[src/rtl/adc_lockin_rx.sv]
// Lock-in receiver: phase-locks to the DAC modulation period and emits acc_B - acc_A per period.
// Optional ADC_OVR_FLAG_EN adds a per-period over-range flag delivered with each result.
module adc_lockin_rx #(
  parameter int unsigned DATA_W = 16,
  parameter int unsigned PERIOD = 10000,
  parameter int unsigned HALF   = 5000,
  parameter int unsigned SKIP   = 16,
  parameter int unsigned ACC_W  = 32
) (
  input  logic              clk,
  input  logic              rst,
  input  logic              enable,
  input  logic              sync_in,
  input  logic [DATA_W-1:0] adc_data,
  input  logic              adc_ovr,
  output logic [ACC_W-1:0]  result,
  output logic              result_valid,
  input  logic              result_ready,
  output logic              result_ovr,
  output logic [7:0]        overrun_cnt,
  output logic              locked
);

  localparam int unsigned IDX_W = $clog2(PERIOD);
  localparam logic [IDX_W-1:0] LastIdx = IDX_W'(PERIOD - 1);

  typedef enum logic [1:0] {StIdle, StWaitSync, StAcc} state_e;

  state_e             state_q;
  logic [DATA_W-1:0]  s1_data_q;
  logic               s1_sync_q;
  logic [IDX_W-1:0]   idx_q;
  logic [ACC_W-1:0]   acc_a_q, acc_b_q;
  logic [ACC_W-1:0]   cand_q;
  logic               cand_valid_q;
  logic               cand_ovr;

  logic               restart, active, period_end, in_a, in_b;
  logic [IDX_W-1:0]   cur_idx;
  logic [ACC_W-1:0]   sample_ext, acc_a_sum, acc_b_sum;

  always_ff @(posedge clk or posedge rst) begin
    if (rst) begin
      s1_data_q <= '0;
      s1_sync_q <= 1'b0;
    end else begin
      s1_data_q <= adc_data;
      s1_sync_q <= sync_in;
    end
  end

  // A sync seen while waiting, or off the expected wrap, starts a fresh period at index 0.
  always_comb begin
    restart = s1_sync_q &&
              ((state_q == StWaitSync) || (state_q == StAcc && idx_q != LastIdx));
    if (restart || idx_q == LastIdx) begin
      cur_idx = '0;
    end else begin
      cur_idx = idx_q + IDX_W'(1);
    end
    active     = enable && ((state_q == StAcc) || (state_q == StWaitSync && s1_sync_q));
    period_end = active && (cur_idx == LastIdx);
    in_a       = (cur_idx >= IDX_W'(SKIP)) && (cur_idx < IDX_W'(HALF));
    in_b       = (cur_idx >= IDX_W'(HALF + SKIP));
    sample_ext = ACC_W'(s1_data_q);
    acc_a_sum  = (restart ? '0 : acc_a_q) + (in_a ? sample_ext : '0);
    acc_b_sum  = (restart ? '0 : acc_b_q) + (in_b ? sample_ext : '0);
  end

  always_ff @(posedge clk or posedge rst) begin
    if (rst) begin
      state_q      <= StIdle;
      locked       <= 1'b0;
      idx_q        <= '0;
      acc_a_q      <= '0;
      acc_b_q      <= '0;
      cand_q       <= '0;
      cand_valid_q <= 1'b0;
    end else begin
      cand_valid_q <= 1'b0;
      if (!enable) begin
        state_q <= StIdle;
        locked  <= 1'b0;
        idx_q   <= '0;
        acc_a_q <= '0;
        acc_b_q <= '0;
      end else begin
        case (state_q)
          StIdle: begin
            state_q <= StWaitSync;
            locked  <= 1'b0;
          end
          default: begin
            if (active) begin
              state_q <= StAcc;
              locked  <= 1'b1;
              idx_q   <= cur_idx;
              if (period_end) begin
                cand_q       <= acc_b_sum - acc_a_sum;
                cand_valid_q <= 1'b1;
                acc_a_q      <= '0;
                acc_b_q      <= '0;
              end else begin
                acc_a_q <= acc_a_sum;
                acc_b_q <= acc_b_sum;
              end
            end
          end
        endcase
      end
    end
  end

`ifdef ADC_OVR_FLAG_EN
  logic s1_ovr_q, sticky_q, cand_ovr_q, sticky_sum;

  assign sticky_sum = ((restart ? 1'b0 : sticky_q) | (s1_ovr_q && (in_a || in_b)));
  assign cand_ovr   = cand_ovr_q;

  always_ff @(posedge clk or posedge rst) begin
    if (rst) begin
      s1_ovr_q   <= 1'b0;
      sticky_q   <= 1'b0;
      cand_ovr_q <= 1'b0;
    end else begin
      s1_ovr_q <= adc_ovr;
      if (!enable) begin
        sticky_q <= 1'b0;
      end else if (active) begin
        sticky_q <= period_end ? 1'b0 : sticky_sum;
        if (period_end) cand_ovr_q <= sticky_sum;
      end
    end
  end
`else
  logic unused_ovr;
  assign unused_ovr = adc_ovr;
  assign cand_ovr   = 1'b0;
`endif

  // A candidate arriving while the held result is stalled is dropped and counted.
  always_ff @(posedge clk or posedge rst) begin
    if (rst) begin
      result       <= '0;
      result_valid <= 1'b0;
      result_ovr   <= 1'b0;
      overrun_cnt  <= '0;
    end else if (cand_valid_q) begin
      if (!result_valid || result_ready) begin
        result       <= cand_q;
        result_ovr   <= cand_ovr;
        result_valid <= 1'b1;
      end else if (overrun_cnt != 8'hFF) begin
        overrun_cnt <= overrun_cnt + 8'd1;
      end
    end else if (result_ready) begin
      result_valid <= 1'b0;
    end
  end

endmodule

[config.mk]
export PLATFORM = asap7
export DESIGN_NAME = adc_lockin_rx
export DESIGN_NICKNAME = d
export VERILOG_FILES = /design/src/rtl/adc_lockin_rx.sv
export SDC_FILE = /design/constraint.sdc
export NUM_CORES = 1
export LEC_CHECK = 0
export BUFFER_PORTS_ARGS = -buffer_cell BUFx2_ASAP7_75t_R
export CAP_MARGIN = 20
export CORE_ASPECT_RATIO = 0.5
export CORE_MARGIN = 1
export CORE_UTILIZATION = 64
export CORNER = TC
export CTS_CLUSTER_SIZE = 8
export DETAILED_ROUTE_END_ITERATION = 8
export GPL_TIMING_DRIVEN = 0
export PLACE_DENSITY = 0.82
export SLEW_MARGIN = 5
export SYNTH_ARGS = -nofsm -noshare
export SYNTH_HDL_FRONTEND = slang
export SYNTH_SLANG_ARGS = --single-unit
[constraint.sdc]
# times in ps, capacitances in fF
create_clock -name clk -period 1215 [get_ports clk]
set_clock_uncertainty 15 [all_clocks]
set_input_delay 60.75 -clock clk [delete_from_list [all_inputs] [get_ports clk]]
set_output_delay 60.75 -clock clk [all_outputs]
set_load 2 [all_outputs]
# Word level (Yosys, flattened, before mapping)

Cells that the tools add are included.

Bits in registers: 172
Bits of input ports: 22
Output and inout bits: 43
Word-level logic and storage cells: 79

Add/sub/neg operators: 5
Magnitude comparators: 3
Equality and inequality tests: 10
Muxes and demuxes: 29
Bitwise operators: 2
Reduce and logical (&&, ||, !) cells: 18

Operators with widths:

| operator                | count |
|---|---|
| $mux W32                | 10 |
| $add A32 B16 Y32        | 2 |
| $mux W14                | 4 |
| $mux W16                | 2 |
| $sub A32 B32 Y32        | 1 |
| $eq A14 B14 Y1 const B  | 2 |
| $add A14 B1 Y14 const B | 1 |
| $ge A14 B13 Y1 const B  | 1 |
| $ge A14 B5 Y1 const B   | 1 |
| $lt A14 B13 Y1 const B  | 1 |
| $ne A14 B14 Y1 const B  | 1 |
| $mux W1                 | 10 |
| $add A8 B1 Y8 const B   | 1 |
| $ne A8 B8 Y1 const B    | 1 |
| $logic_and A1 B1 Y1     | 6 |
| $mux W2                 | 3 |
| $reduce_and A2 Y1       | 3 |
| $logic_or A1 B1 Y1      | 4 |
| $ne A2 B1 Y1 const B    | 2 |
| $reduce_and A4 Y1       | 1 |
| $ne A3 B1 Y1 const B    | 1 |
| $reduce_and A3 Y1       | 1 |
| $eq A2 B1 Y1 const B    | 1 |
| $eq A2 B2 Y1 const B    | 1 |
| other kinds (5)         | 6 |

# Logic depth before layout (Yosys ltp)

Gate-level depths: netlist of run 1.

Depth in word-level cells: 14
Mapped depth: 30
Mapped depth without buffers: 24

# Least setup slack after synthesis of run 1

Ideal clock, no wire load.

Path type: register -> register
Start point: reg idx_q[6]
End point: reg cand_q[31]
Setup time: 18.8 ps
Arrival: 950.9 ps
Data required time: 1181.2 ps
Slack: 230.3 ps
Stages on the path, launching flop included: 30
Path buffers: 5
Clock period less this slack: 984.7 ps
Cell sequence: DFFASRHQNx1 -> OR4x1 -> BUFx3 -> OR3x1 -> BUFx6f -> XNOR2x1 -> OR5x1 -> BUFx6f -> OA21x2 -> BUFx2 -> BUFx2 -> OR2x2 -> INVx1 -> FAx1 -> NOR2x1 -> NOR2x1 -> OA33x2 -> OAI21x1 -> AO221x1 -> AO21x1 -> AO31x2 -> XNOR2x2 -> AND2x4 -> OR2x2 -> OR5x1 -> OA211x2 -> OA211x2 -> OA221x2 -> XNOR2x1 -> OA21x2

Cells in the longest elaborated chain, start to end: 11
Elaborated cells between the ends (all ways): 22
Those cells by class: add/sub: 4; order compare: 3; eq/ne: 3; mux: 5; reduce/logical: 7

Ends and longest elaborated chain:

| item                                                                      | line | source |
|---|---|---|
| start: declaration                                                        | 32   | `logic [IDX_W-1:0] idx_q;` |
| start signal: assignment                                                  | 97   | `idx_q <= cur_idx;` |
| parallel branches: the longest is 11 deep, another holds $add A32 B16 Y32 | --   |  |
| end signal: assignment                                                    | 99   | `cand_q <= acc_b_sum - acc_a_sum;` |
| end: declaration                                                          | 34   | `logic [ACC_W-1:0] cand_q;` |

Parallel ways; which one is timed is not known.
A chain may end at the register's enable or synchronous reset.

# Final worst setup path of run 1

Start point: reg idx_q[6]
End point: reg cand_q[28]

Same word-level chain as after synthesis.

==> summary.md, run 1 <==
| Metric | Value |
|---|---|
| NetSw | 0.133 mW |
| Leak pwr | 255 nW |
| Diodes inserted | 0 |
| TritonCTS clock tree | done |
| Synth Flop Type | DFFASRHQNx1 |
| Comb power frac | 13.5% |
| Count leader, synth | DFFASRHQNx1 |
| Worst setup EP type | flop |
| GR Overflow Total | 0 |
| Vias | 20500 |
| Number of routed nets with antenna violations | 0 |
| Post-synth ARST share | 100% |
| Worst path max stage delay | 81 ps |
| Internal power | 0.229 mW |
| CTS clock-pin slew for the worst setup and hold paths | 17 ps |
| CTS max path bufs | 2 |
| Post-CTS resize count | 0 |
| Hold_ws | 3.58 ps |
| Starting Density | 64.8% |
| WP data required | 1264 ps |
| Layout Utilization | 73.1% |
| Largest net degree at the start of global routing | 48 |
| Core Box Area | 367 um2 |
| Synth area leaders | DFFASRHQNx1 27%, XNOR2x2 7.3%, NAND2x1 5.3% |
| RSZ-0062 raised after global routing | false |
| Die area | 458 um2 |
| Seq pwr share | 30.5% |
| GRT Resource Usage Total | 17.0% |
| Vias in the first global route | 17600 |
| CTS Sinks | 171 |
| Post-DP HPWL | 5.07 mm |
| Top cell type's share of synthesized area | 27.2% |
| Buf/Inv on CP | 5 |
| H-tree levels | 4 |
| Worst Hold Class | input port to flop |
| List of most frequent post-synthesis cells | 171 x DFFASRHQNx1, 145 x NAND2x1, 141 x INVx1, 117 x BUFx2, 112 x OR3x1 |
| Synth Register Bits | 171 |
| First-pass GRT wire length | 9.75 mm |
| Final Hold Viols | 0 |
| PwrDens | 1350 nW/um2 |
| CP Launch Type | flop |
| Kind of critical path | flop to flop |
| I/O Buffers | 62 |
| First DRT Iteration DRCs | 688 |
| Clock power share | 56.1% |
| Syn Area/Cell | 0.131 um2 |
| Layout net count | 2148 |
| Die height | 15.6 um |
| GP Congestion | 0.675 |
| Seq/Total Area, Yosys | 27.2% |
| Peak supply drop | 1.22 mV |
| Cells on worst reg2reg path | 26 |
| CP max FO | 10 |
| CP most frequent cell | BUFx2 |
| Slew Limit Fails | 0 |
| Post-DR vias/cell | 9.07 |
| Skew-Pair Late Insertion Delay | 89 ps |
| Unique cell type count in the Yosys netlist | 46 |
| Worst path arrival time | 1159 ps |
| Minimum clock period | 1111 ps |
| Placed instance count | 2174 |
| Max_cap viols | 0 |
| Sw frac | 36.7% |
| Yosys top cell by area | DFFASRHQNx1 |
| Least-Margin Pin Slew | 179 ps |
| DR WL/cell | 2.92 um |
| Hold depth | 3 |
| Number of setup violations in the final report | 0 |
| Area grow syn2layout | 12.7% |
| Slowest cell on crit path | DFFASRHQNx1 |
| Syn. warnings | 1 |
| Fin crit share | 91.4% |
| Post-route insts no fill | 2262 |
| DR pass1 iterations | 5 |
| Stages on worst setup path | 26 |
| Worst path top cell family by delay | compound AO/OA/AOI/OAI gates |
| Horiz. Die Dim | 29.3 um |
| Syn Inst Count | 1813 |
| Cts bufs inserted | 17 |
| Clock root cell | BUFx8 |
| Drt total wl | 6.62 mm |
| Row cnt | 50 |
| Worst slew margin | 44.0% |
| Setup TNS | 0 ps |
| IO Pins | 65 |
| Worst setup margin | 104 ps |
| FMAX | 0.900 GHz |
| Post-route DRC | 0 |
| Status | completed |
| Share of cells above drive strength 1 | 39.9% |
| Pre-CTS setup slack | 133 ps |
| Synthesized area | 238 um2 |
-- repair_timing --
action	in CTS	in global routing
hold buffers	56	0
setup buffers	0	0
hold endpoints to repair	57	0
-- final cells by class --
class	instances	area, um2
buffer	126	9.49
multi-input combinational	1373	158
clock inverter	15	3.94
inverter	141	6.21
sequential	171	64.8
fill	1990	98.8
clock buffer	17	5.31
timing repair buffer	121	9.91
tie	172	7.52
tap	126	3.67
-- power by group through the flow --
stage / clock network, mW / logic, mW / registers [mW]
2_1_floorplan: 0 / 0.0328 / 0.113
3_3_place_gp: 0 / 0.0423 / 0.114
3_5_place_dp: 0 / 0.0440 / 0.113
4_1_cts: 0.203 / 0.0471 / 0.111
5_1_grt: 0.209 / 0.0499 / 0.110
6_report: 0.203 / 0.0487 / 0.110
-- per-layer routing --
layer,vias up,share of wire (%),global-route usage [%],routed length [um]
M5,31,3.6,4.19,236
M1,7021,-,-,-
M7,-,0,0,0
M4,274,19,7.19,1230
M3,2131,46,33.3,3060
M2,11100,31,38.7,2060
M6,0,0.33,0,22
-- cells in the final DEF (no fill, tap or decap), types with 72 or more instances in the layout --
cell type	synthesis	layout
TIEHIx1	1	171
OR3x1	112	112
NAND2x1	145	145
AND3x1	72	72
OA21x2	106	106
DFFASRHQNx1	171	171
BUFx2	117	235
XNOR2x2	108	108
AND2x2	86	86
INVx1	141	140
-- worst register-to-register path: stages, from the launching register on --
cell and delay [ps]:
DFFASRHQNx1 81, AND4x1 45, AND5x1 52, AO21x1 43, BUFx2 45, NAND2x1 48
BUFx2 58, BUFx2 48, BUFx2 52, NOR2x1 34, FAx1 32, NOR2x1 29
NOR2x1 14, OA33x2 42, OAI21x1 18, AO221x1 51, AO21x1 44, AO31x2 38
NAND2x1 18, AO32x1 46, XOR2x2 48, INVx1 18, OR4x1 45, OR4x1 40
OA211x2 38, XNOR2x2 29, OA21x2 20
-- worst paths after layout --
check / startpoint / end / slack (ps)
worst max-delay path: idx_q[6]$_DFFE_PP0P_ / cand_q[28]$_DFFE_PP0P_ / 104
worst min-delay path: enable / locked$_DFFE_PP0P_ / 4
worst max register to register: idx_q[6]$_DFFE_PP0P_ / cand_q[28]$_DFFE_PP0P_ / 104
worst min register to register: acc_a_q[20]$_DFFE_PP0P_ / acc_a_q[20]$_DFFE_PP0P_ / 46
max in group asynchronous: rst / acc_b_q[4]$_DFFE_PP0P_ / 1044
min in group asynchronous: rst / acc_a_q[26]$_DFFE_PP0P_ / 10
-- through the flow --
| stage | total power [mW] | instance area, um2 |
|---|---|---|
| 6_report | 0.362 | 269 |
| 5_1_grt | 0.369 | 269 |
| 4_1_cts | 0.361 | 269 |
| 2_1_floorplan | 0.146 | 246 |
| 3_3_place_gp | 0.156 | 254 |
| 3_5_place_dp | 0.157 | 255 |
-- state kept, by name, indices dropped and copies added (netlist names) --
name and count:
acc_a_q 32, acc_b_q 32, cand_q 32, cand_valid_q 1, idx_q 14, locked 1, overrun_cnt 8, result 32
result_valid 1, s1_data_q 16, s1_sync_q 1, state_q 1
-- cell families (layout without fill, tap and decap cells) --
kind of cell               after synthesis  count (layout)  synth area share (%)
AOI/OAI and AO/OA                      497             497                  27.1
buffers and inverters                  267             420                  6.57
xor gates and xnor gates               137             137                  9.24
DFF                                    171             171                  27.2
and+or+nand+nor                        691             691                  27.1
adders and majority gates               48              48                  2.74
other                                    2             172                0.0367
Note: power is estimated with default switching activity, not from simulation.
==> run 2: changes to the inputs <==
==> constraint.sdc (replaced) <==
# times in ps, capacitances in fF
create_clock -name clk -period 1170 [get_ports clk]
set_clock_uncertainty 15 [all_clocks]
set_input_delay 58.5 -clock clk [delete_from_list [all_inputs] [get_ports clk]]
set_output_delay 58.5 -clock clk [all_outputs]
set_load 2 [all_outputs]
==> run 2 against run 1 <==
  * Largest cell class unchanged
  * Critical path depth is the same
  * Via count grew 0.52%
  * Largest power group unchanged
  * Non-clock buffer count grew 2
  * Worst setup slack lost 49 ps
  * Clock power grew 4%
==> summary.md, run 2 (synthesis results as in run 1) <==
| Metric | Value |
|---|---|
| Least-Margin Pin Slew | 179 ps |
| Layout net count | 2150 |
| Core Box Area | 367 um2 |
| Leak pwr | 256 nW |
| Area grow syn2layout | 12.8% |
| Non-Filler Cell Area, Final | 269 um2 |
| GR Overflow Total | 0 |
| Minimum clock period | 1114 ps |
| Post-route DRC | 0 |
| Reg2reg setup slack | 56 ps |
| Worst Hold Class | input port to flop |
| Cts bufs inserted | 17 |
| Vias in the first global route | 17600 |
| Final Hold Viols | 0 |
| DR pass1 iterations | 4 |
| Skew-Pair Late Insertion Delay | 87 ps |
| Share of cells above drive strength 1 | 40.0% |
| IO Pins | 65 |
| Area after DPL | 255 um2 |
| Max_cap viols | 0 |
| Slew Limit Fails | 0 |
| Setup TNS | 0 ps |
| FMAX | 0.897 GHz |
| R2R Path End | cand_q[28]$_DFFE_PP0P_ |
| GRT Resource Usage Total | 17.0% |
| DR WL/cell | 2.93 um |
| Worst setup EP type | flop |
| CTS clock-pin slew for the worst setup and hold paths | 19 ps |
| DRT M2 WL | 2.05 mm |
| CP max FO | 10 |
| I/O Buffers | 62 |
| Number of routed nets with antenna violations | 0 |
| Starting Density | 64.8% |
| Die area | 458 um2 |
| Hold Path Sink | s1_data_q[3]$_DFF_PP0_ |
| Routed wl M3 | 3.07 mm |
| Post-CTS resize count | 0 |
| GP Congestion | 0.675 |
| Diodes inserted | 0 |
| Vias | 20600 |
| First DRT Iteration DRCs | 785 |
| CTS Sinks | 171 |
| H-tree levels | 4 |
| Worst slew margin | 44.2% |
| Horiz. Die Dim | 29.3 um |
| Commonest non-fill, non-tap cell in the layout | BUFx2 |
| Fin crit share | 95.2% |
| RSZ-0062 raised after global routing | false |
| Drt total wl | 6.63 mm |
| Launch point of the worst reg-to-reg path | idx_q[6]$_DFFE_PP0P_ |
| TritonCTS clock tree | done |
| Fillers | 1988 |
| Cells on worst reg2reg path | 26 |
| First-pass GRT wire length | 9.75 mm |
| Status | completed |
| Die height | 15.6 um |
| CP Launch Type | flop |
| WP data required | 1218 ps |
| Post-DP HPWL | 5.07 mm |
| Peak supply drop | 1.27 mV |
| CTS max path bufs | 2 |
| Largest net degree at the start of global routing | 48 |
| Number of setup violations in the final report | 0 |
| Row cnt | 50 |
| Hold Startpoint | adc_data[3] |
| Most frequent cells in the layout | 237 x BUFx2, 171 x DFFASRHQNx1, 171 x TIEHIx1 |
| M4 Wirelength | 1.26 mm |
| Hold depth | 4 |
| Worst path arrival time | 1162 ps |
| Kind of critical path | flop to flop |
| Clock root cell | BUFx8 |
| Post-DR vias/cell | 9.11 |
| PwrDens | 1400 nW/um2 |
==> run 2: cell types whose count changed in the layout (fill, tap and decap cells not counted) <==
cell / change
BUFx2: +2
==> run 2: metrics by stage <==
step / util, % / hold WS [ps] / worst slack [ps] / power, mW / cells
after global routing: 73.1 / 7.24 / 40.0 / 0.383 / 2264
after detailed placement: 69.5 / 45.9 / 87.8 / 0.163 / 2174
after floorplan: - / 33.1 / 185 / 0.152 / 1983
after CTS: 73.1 / 8.43 / 80.8 / 0.375 / 2264
after global placement: 69.1 / 44.3 / 92.1 / 0.162 / 2171
final: 73.1 / 9.21 / 55.7 / 0.376 / 2264
==> run 2: worst max-delay path by stage <==
stage                               from                     end  slack (ps)  depth (start not counted)
floorplan           idx_q[6]$_DFFE_PP0P_  cand_q[31]$_DFFE_PP0P_         185                         29
global placement    idx_q[0]$_DFFE_PP0P_  cand_q[28]$_DFFE_PP0P_          92                         29
detailed placement  idx_q[0]$_DFFE_PP0P_  cand_q[28]$_DFFE_PP0P_          88                         29
CTS                 idx_q[0]$_DFFE_PP0P_  cand_q[28]$_DFFE_PP0P_          81                         29
finish              idx_q[6]$_DFFE_PP0P_  cand_q[28]$_DFFE_PP0P_          56                         26
global route        idx_q[6]$_DFFE_PP0P_  cand_q[28]$_DFFE_PP0P_          40                         26
==> run 2: routing by layer <==
metal  global-route usage [%]  vias up  part of all wire, %
M1                          -     7026                    -
M2                       38.7    11200                   31
M3                       33.3     2134                   46
M4                       7.19      271                   19
M5                       4.19       18                  3.7
M6                          0        0                 0.20
M7                          0        -                    0
==> run 2: timing repair <==
item	in CTS	in global routing
endpoints found under the hold margin	57	0
hold buffers	58	0
setup buffers	0	0
==> run 2: layout make-up <==
type / instances / area [um2] / area share, %
multi-input cells: 1373 / 158 / 58.7
flip-flops and latches: 171 / 64.8 / 24.1
repair buffers: 123 / 10.1 / 3.74
plain buffers: 126 / 9.49 / 3.53
tie cells: 172 / 7.52 / 2.80
inverters: 141 / 6.21 / 2.31
clock buffers: 17 / 5.31 / 1.97
clock inverters: 15 / 3.94 / 1.46
well taps: 126 / 3.67 / 1.37
==> run 2: power breakdown <==
part	switching [mW]	leakage, nW	total, mW	internal, mW
Combinational	0.0353	217	0.0507	0.0151
Sequential	0.00217	27.2	0.115	0.112
Clock	0.101	11.7	0.211	0.110
==> run 2: worst max-delay path, stage by stage, from the launching register on <==
cell and delay (ps):
DFFASRHQNx1 81, AND4x1 44, AND5x1 52, AO21x1 42, BUFx2 45, NAND2x1 47, BUFx2 55, BUFx2 47
BUFx2 50, NOR2x1 27, FAx1 32, NOR2x1 29, NOR2x1 14, OA33x2 42, OAI21x1 18, AO221x1 51
AO21x1 43, AO31x2 38, NAND2x1 17, AO32x1 45, XOR2x2 47, INVx1 18, OR4x1 45, OR4x1 39
OA211x2 38, XNOR2x2 29, OA21x2 20
==> run 3: changes to the inputs <==
==> config.mk (replaced) <==
export PLATFORM = asap7
export DESIGN_NAME = adc_lockin_rx
export DESIGN_NICKNAME = d
export VERILOG_FILES = /design/src/rtl/adc_lockin_rx.sv
export SDC_FILE = /design/constraint.sdc
export NUM_CORES = 1
export LEC_CHECK = 0
export ABC_CLOCK_PERIOD_IN_PS = 1170
export CAP_MARGIN = 20
export CORE_ASPECT_RATIO = 0.5
export CORE_MARGIN = 1
export CORE_UTILIZATION = 45
export CORNER = TC
export CTS_CLUSTER_SIZE = 8
export DETAILED_ROUTE_END_ITERATION = 8
export DONT_BUFFER_PORTS = 1
export GPL_TIMING_DRIVEN = 0
export PLACE_DENSITY = 0.6
export SLEW_MARGIN = 5
export SYNTH_ARGS = -nofsm -noshare
export SYNTH_HDL_FRONTEND = slang
export SYNTH_SLANG_ARGS = --single-unit
==> run 3 against run 2 <==
  * Combinational power about the same
  * Sequential cell count unchanged
  * Register-to-register slack worse by 2 ps
  * Critical path type unchanged
  * Cell count down 0.84%
  * Routed wire length up 5.6%
  * Clock-buffer cell count unchanged
  * First-iteration DRC count down 26%
  * Worst hold slack worse by 3.6 ps
  * Design area down 0.73%
==> summary.md, run 3 (synthesis results as in run 1) <==
| Metric | Value |
|---|---|
| Minimum clock period | 1116 ps |
| GP Congestion | 0.655 |
| Worst Hold Class | input port to flop |
| Peak supply drop | 1.11 mV |
| Starting Density | 46.0% |
| Fin crit share | 95.4% |
| Post-DP HPWL | 5.43 mm |
| Buf/Inv on CP | 4 |
| Worst path max stage delay | 80 ps |
| Vias in the first global route | 16500 |
| Kind of critical path | flop to flop |
| Die area | 631 um2 |
| I/O Buffers | 0 |
| FMAX | 0.896 GHz |
| Number of routed nets with antenna violations | 0 |
| First-pass GRT wire length | 10.1 mm |
| Launch point of the worst reg-to-reg path | idx_q[6]$_DFFE_PP0P_ |
| Largest net degree at the start of global routing | 55 |
| Leak pwr | 250 nW |
| Post-route DRC | 0 |
| Core Box Area | 518 um2 |
| Most frequent cells in the layout | 196 x BUFx2, 171 x DFFASRHQNx1, 171 x TIEHIx1 |
| H-tree levels | 4 |
| Drt total wl | 6.99 mm |
| Worst setup EP type | flop |
| Clock root cell | BUFx8 |
| R2R Path End | cand_q[31]$_DFFE_PP0P_ |
| Max_cap viols | 0 |
| CTS max path bufs | 2 |
| Horiz. Die Dim | 34.5 um |
| Crit path from | idx_q[6]$_DFFE_PP0P_ |
| Post-route insts no fill | 2245 |
| WP data required | 1219 ps |
| Non-Filler Cell Area, Final | 267 um2 |
| Post-CTS resize count | 0 |
| Number of setup violations in the final report | 0 |
| Vias | 19600 |
| CP most frequent cell | BUFx2 |
| Diodes inserted | 0 |
| CTS Sinks | 171 |
| Row cnt | 59 |
| Cells on worst reg2reg path | 26 |
| TritonCTS clock tree | done |
| Area after DPL | 251 um2 |
| Slowest cell on crit path | DFFASRHQNx1 |
| Post-DR vias/cell | 8.74 |
| DR WL/cell | 3.11 um |
| Stages on worst setup path | 26 |
| Area grow syn2layout | 12.0% |
| CTS clock-pin slew for the worst setup and hold paths | 16 ps |
| First DRT Iteration DRCs | 582 |
| Setup TNS | 0 ps |
| Placed instance count | 2134 |
| Cts bufs inserted | 17 |
| Layout Utilization | 51.5% |
| Worst path arrival time | 1165 ps |
| Least-Margin Pin Slew | 170 ps |
| Worst slew margin | 46.9% |
| Layout net count | 2109 |
| GRT Resource Usage Total | 13.1% |
| Skew-Pair Late Insertion Delay | 87 ps |
| CP endpoint | cand_q[31]$_DFFE_PP0P_ |
| Commonest non-fill, non-tap cell in the layout | BUFx2 |
| Share of cells above drive strength 1 | 38.8% |
| Reg2reg setup slack | 54 ps |
| Status | completed |
| CP Launch Type | flop |
| RSZ-0062 raised after global routing | false |
| CP max FO | 10 |
| Final Hold Viols | 0 |
| PwrDens | 1420 nW/um2 |
| Die height | 18.3 um |
| Worst path top cell family by delay | compound AO/OA/AOI/OAI gates |
| DR pass1 iterations | 4 |
| IO Pins | 65 |
| GR Overflow Total | 0 |
| Slew Limit Fails | 0 |
[run 3: changes by cell type in the layout (fill, tap and decap cells not counted)]
cell,before,now
BUFx2,237,196
INVx11,2,0
BUFx24,3,2
INVx5,2,1
INVx6,1,0
CKINVDCx11,2,1
INVx4,1,2
BUFx16f,16,17
CKINVDCx8,4,3
CKINVDCx6p67,1,0
CKINVDCx10,2,7
CKINVDCx5p33,0,1
[run 3: worst min-delay path: stages]
cell and delay, ps:
NAND2x1 18, AND3x1 23, AO21x1 18
[run 3: stage by stage]
step | hold WS (ps) | worst slack [ps] | power, mW
after floorplan | 33.1 | 185 | 0.152
after global placement | 33.2 | 72.1 | 0.162
after detailed placement | 33.2 | 73.0 | 0.163
after CTS | 0.167 | 63.8 | 0.379
after global routing | 3.19 | 24.5 | 0.388
final | 5.57 | 54.2 | 0.378
[run 3: worst min path at each step]
stage	end	cells after the start	slack, ps	from
3_5_place_dp	s1_data_q[15]$_DFF_PP0_	0	33	adc_data[15]
3_3_place_gp	s1_data_q[4]$_DFF_PP0_	0	33	adc_data[4]
5_1_grt	idx_q[0]$_DFFE_PP0P_	3	3	enable
2_1_floorplan	s1_data_q[0]$_DFF_PP0_	0	33	adc_data[0]
4_1_cts	idx_q[0]$_DFFE_PP0P_	3	0.2	enable
6_report	idx_q[0]$_DFFE_PP0P_	3	6	enable
[run 3: routing by layer]
metal	global-route usage, %	part of all wire [%]	vias to the layer above	wire, um
M1	-	-	6943	-
M2	32.5	39	11100	2720
M3	25.0	46	1411	3230
M4	4.52	13	133	894
M5	1.75	1.7	6	118
M6	0.243	0.41	0	29
M7	0	0	-	0
[run 3: layout make-up]
type,instances,area [um2]
sequential,171,64.8
timing repair buffer,82,6.95
tap,148,4.32
inverter,141,6.21
clock inverter,15,4.45
tie,172,7.52
multi-input combinational,1373,158
buffer,126,9.49
fill,2872,251
clock buffer,17,5.31
[run 3: what timing repair did]
| action | 4_1_cts | 5_1_grt |
|---|---|---|
| setup buffers | 0 | 0 |
| endpoints found under the hold margin | 58 | 0 |
| endpoints found under the setup margin | 0 | 0 |
| hold buffers | 79 | 0 |
[run 3: power by group]
| group | switching, mW | internal, mW | leakage [nW] |
|---|---|---|---|
| Clock | 0.102 | 0.111 | 11.7 |
| Combinational | 0.0358 | 0.0147 | 211 |
| Sequential | 0.00225 | 0.112 | 27.2 |
| Total | 0.140 | 0.238 | 250 |
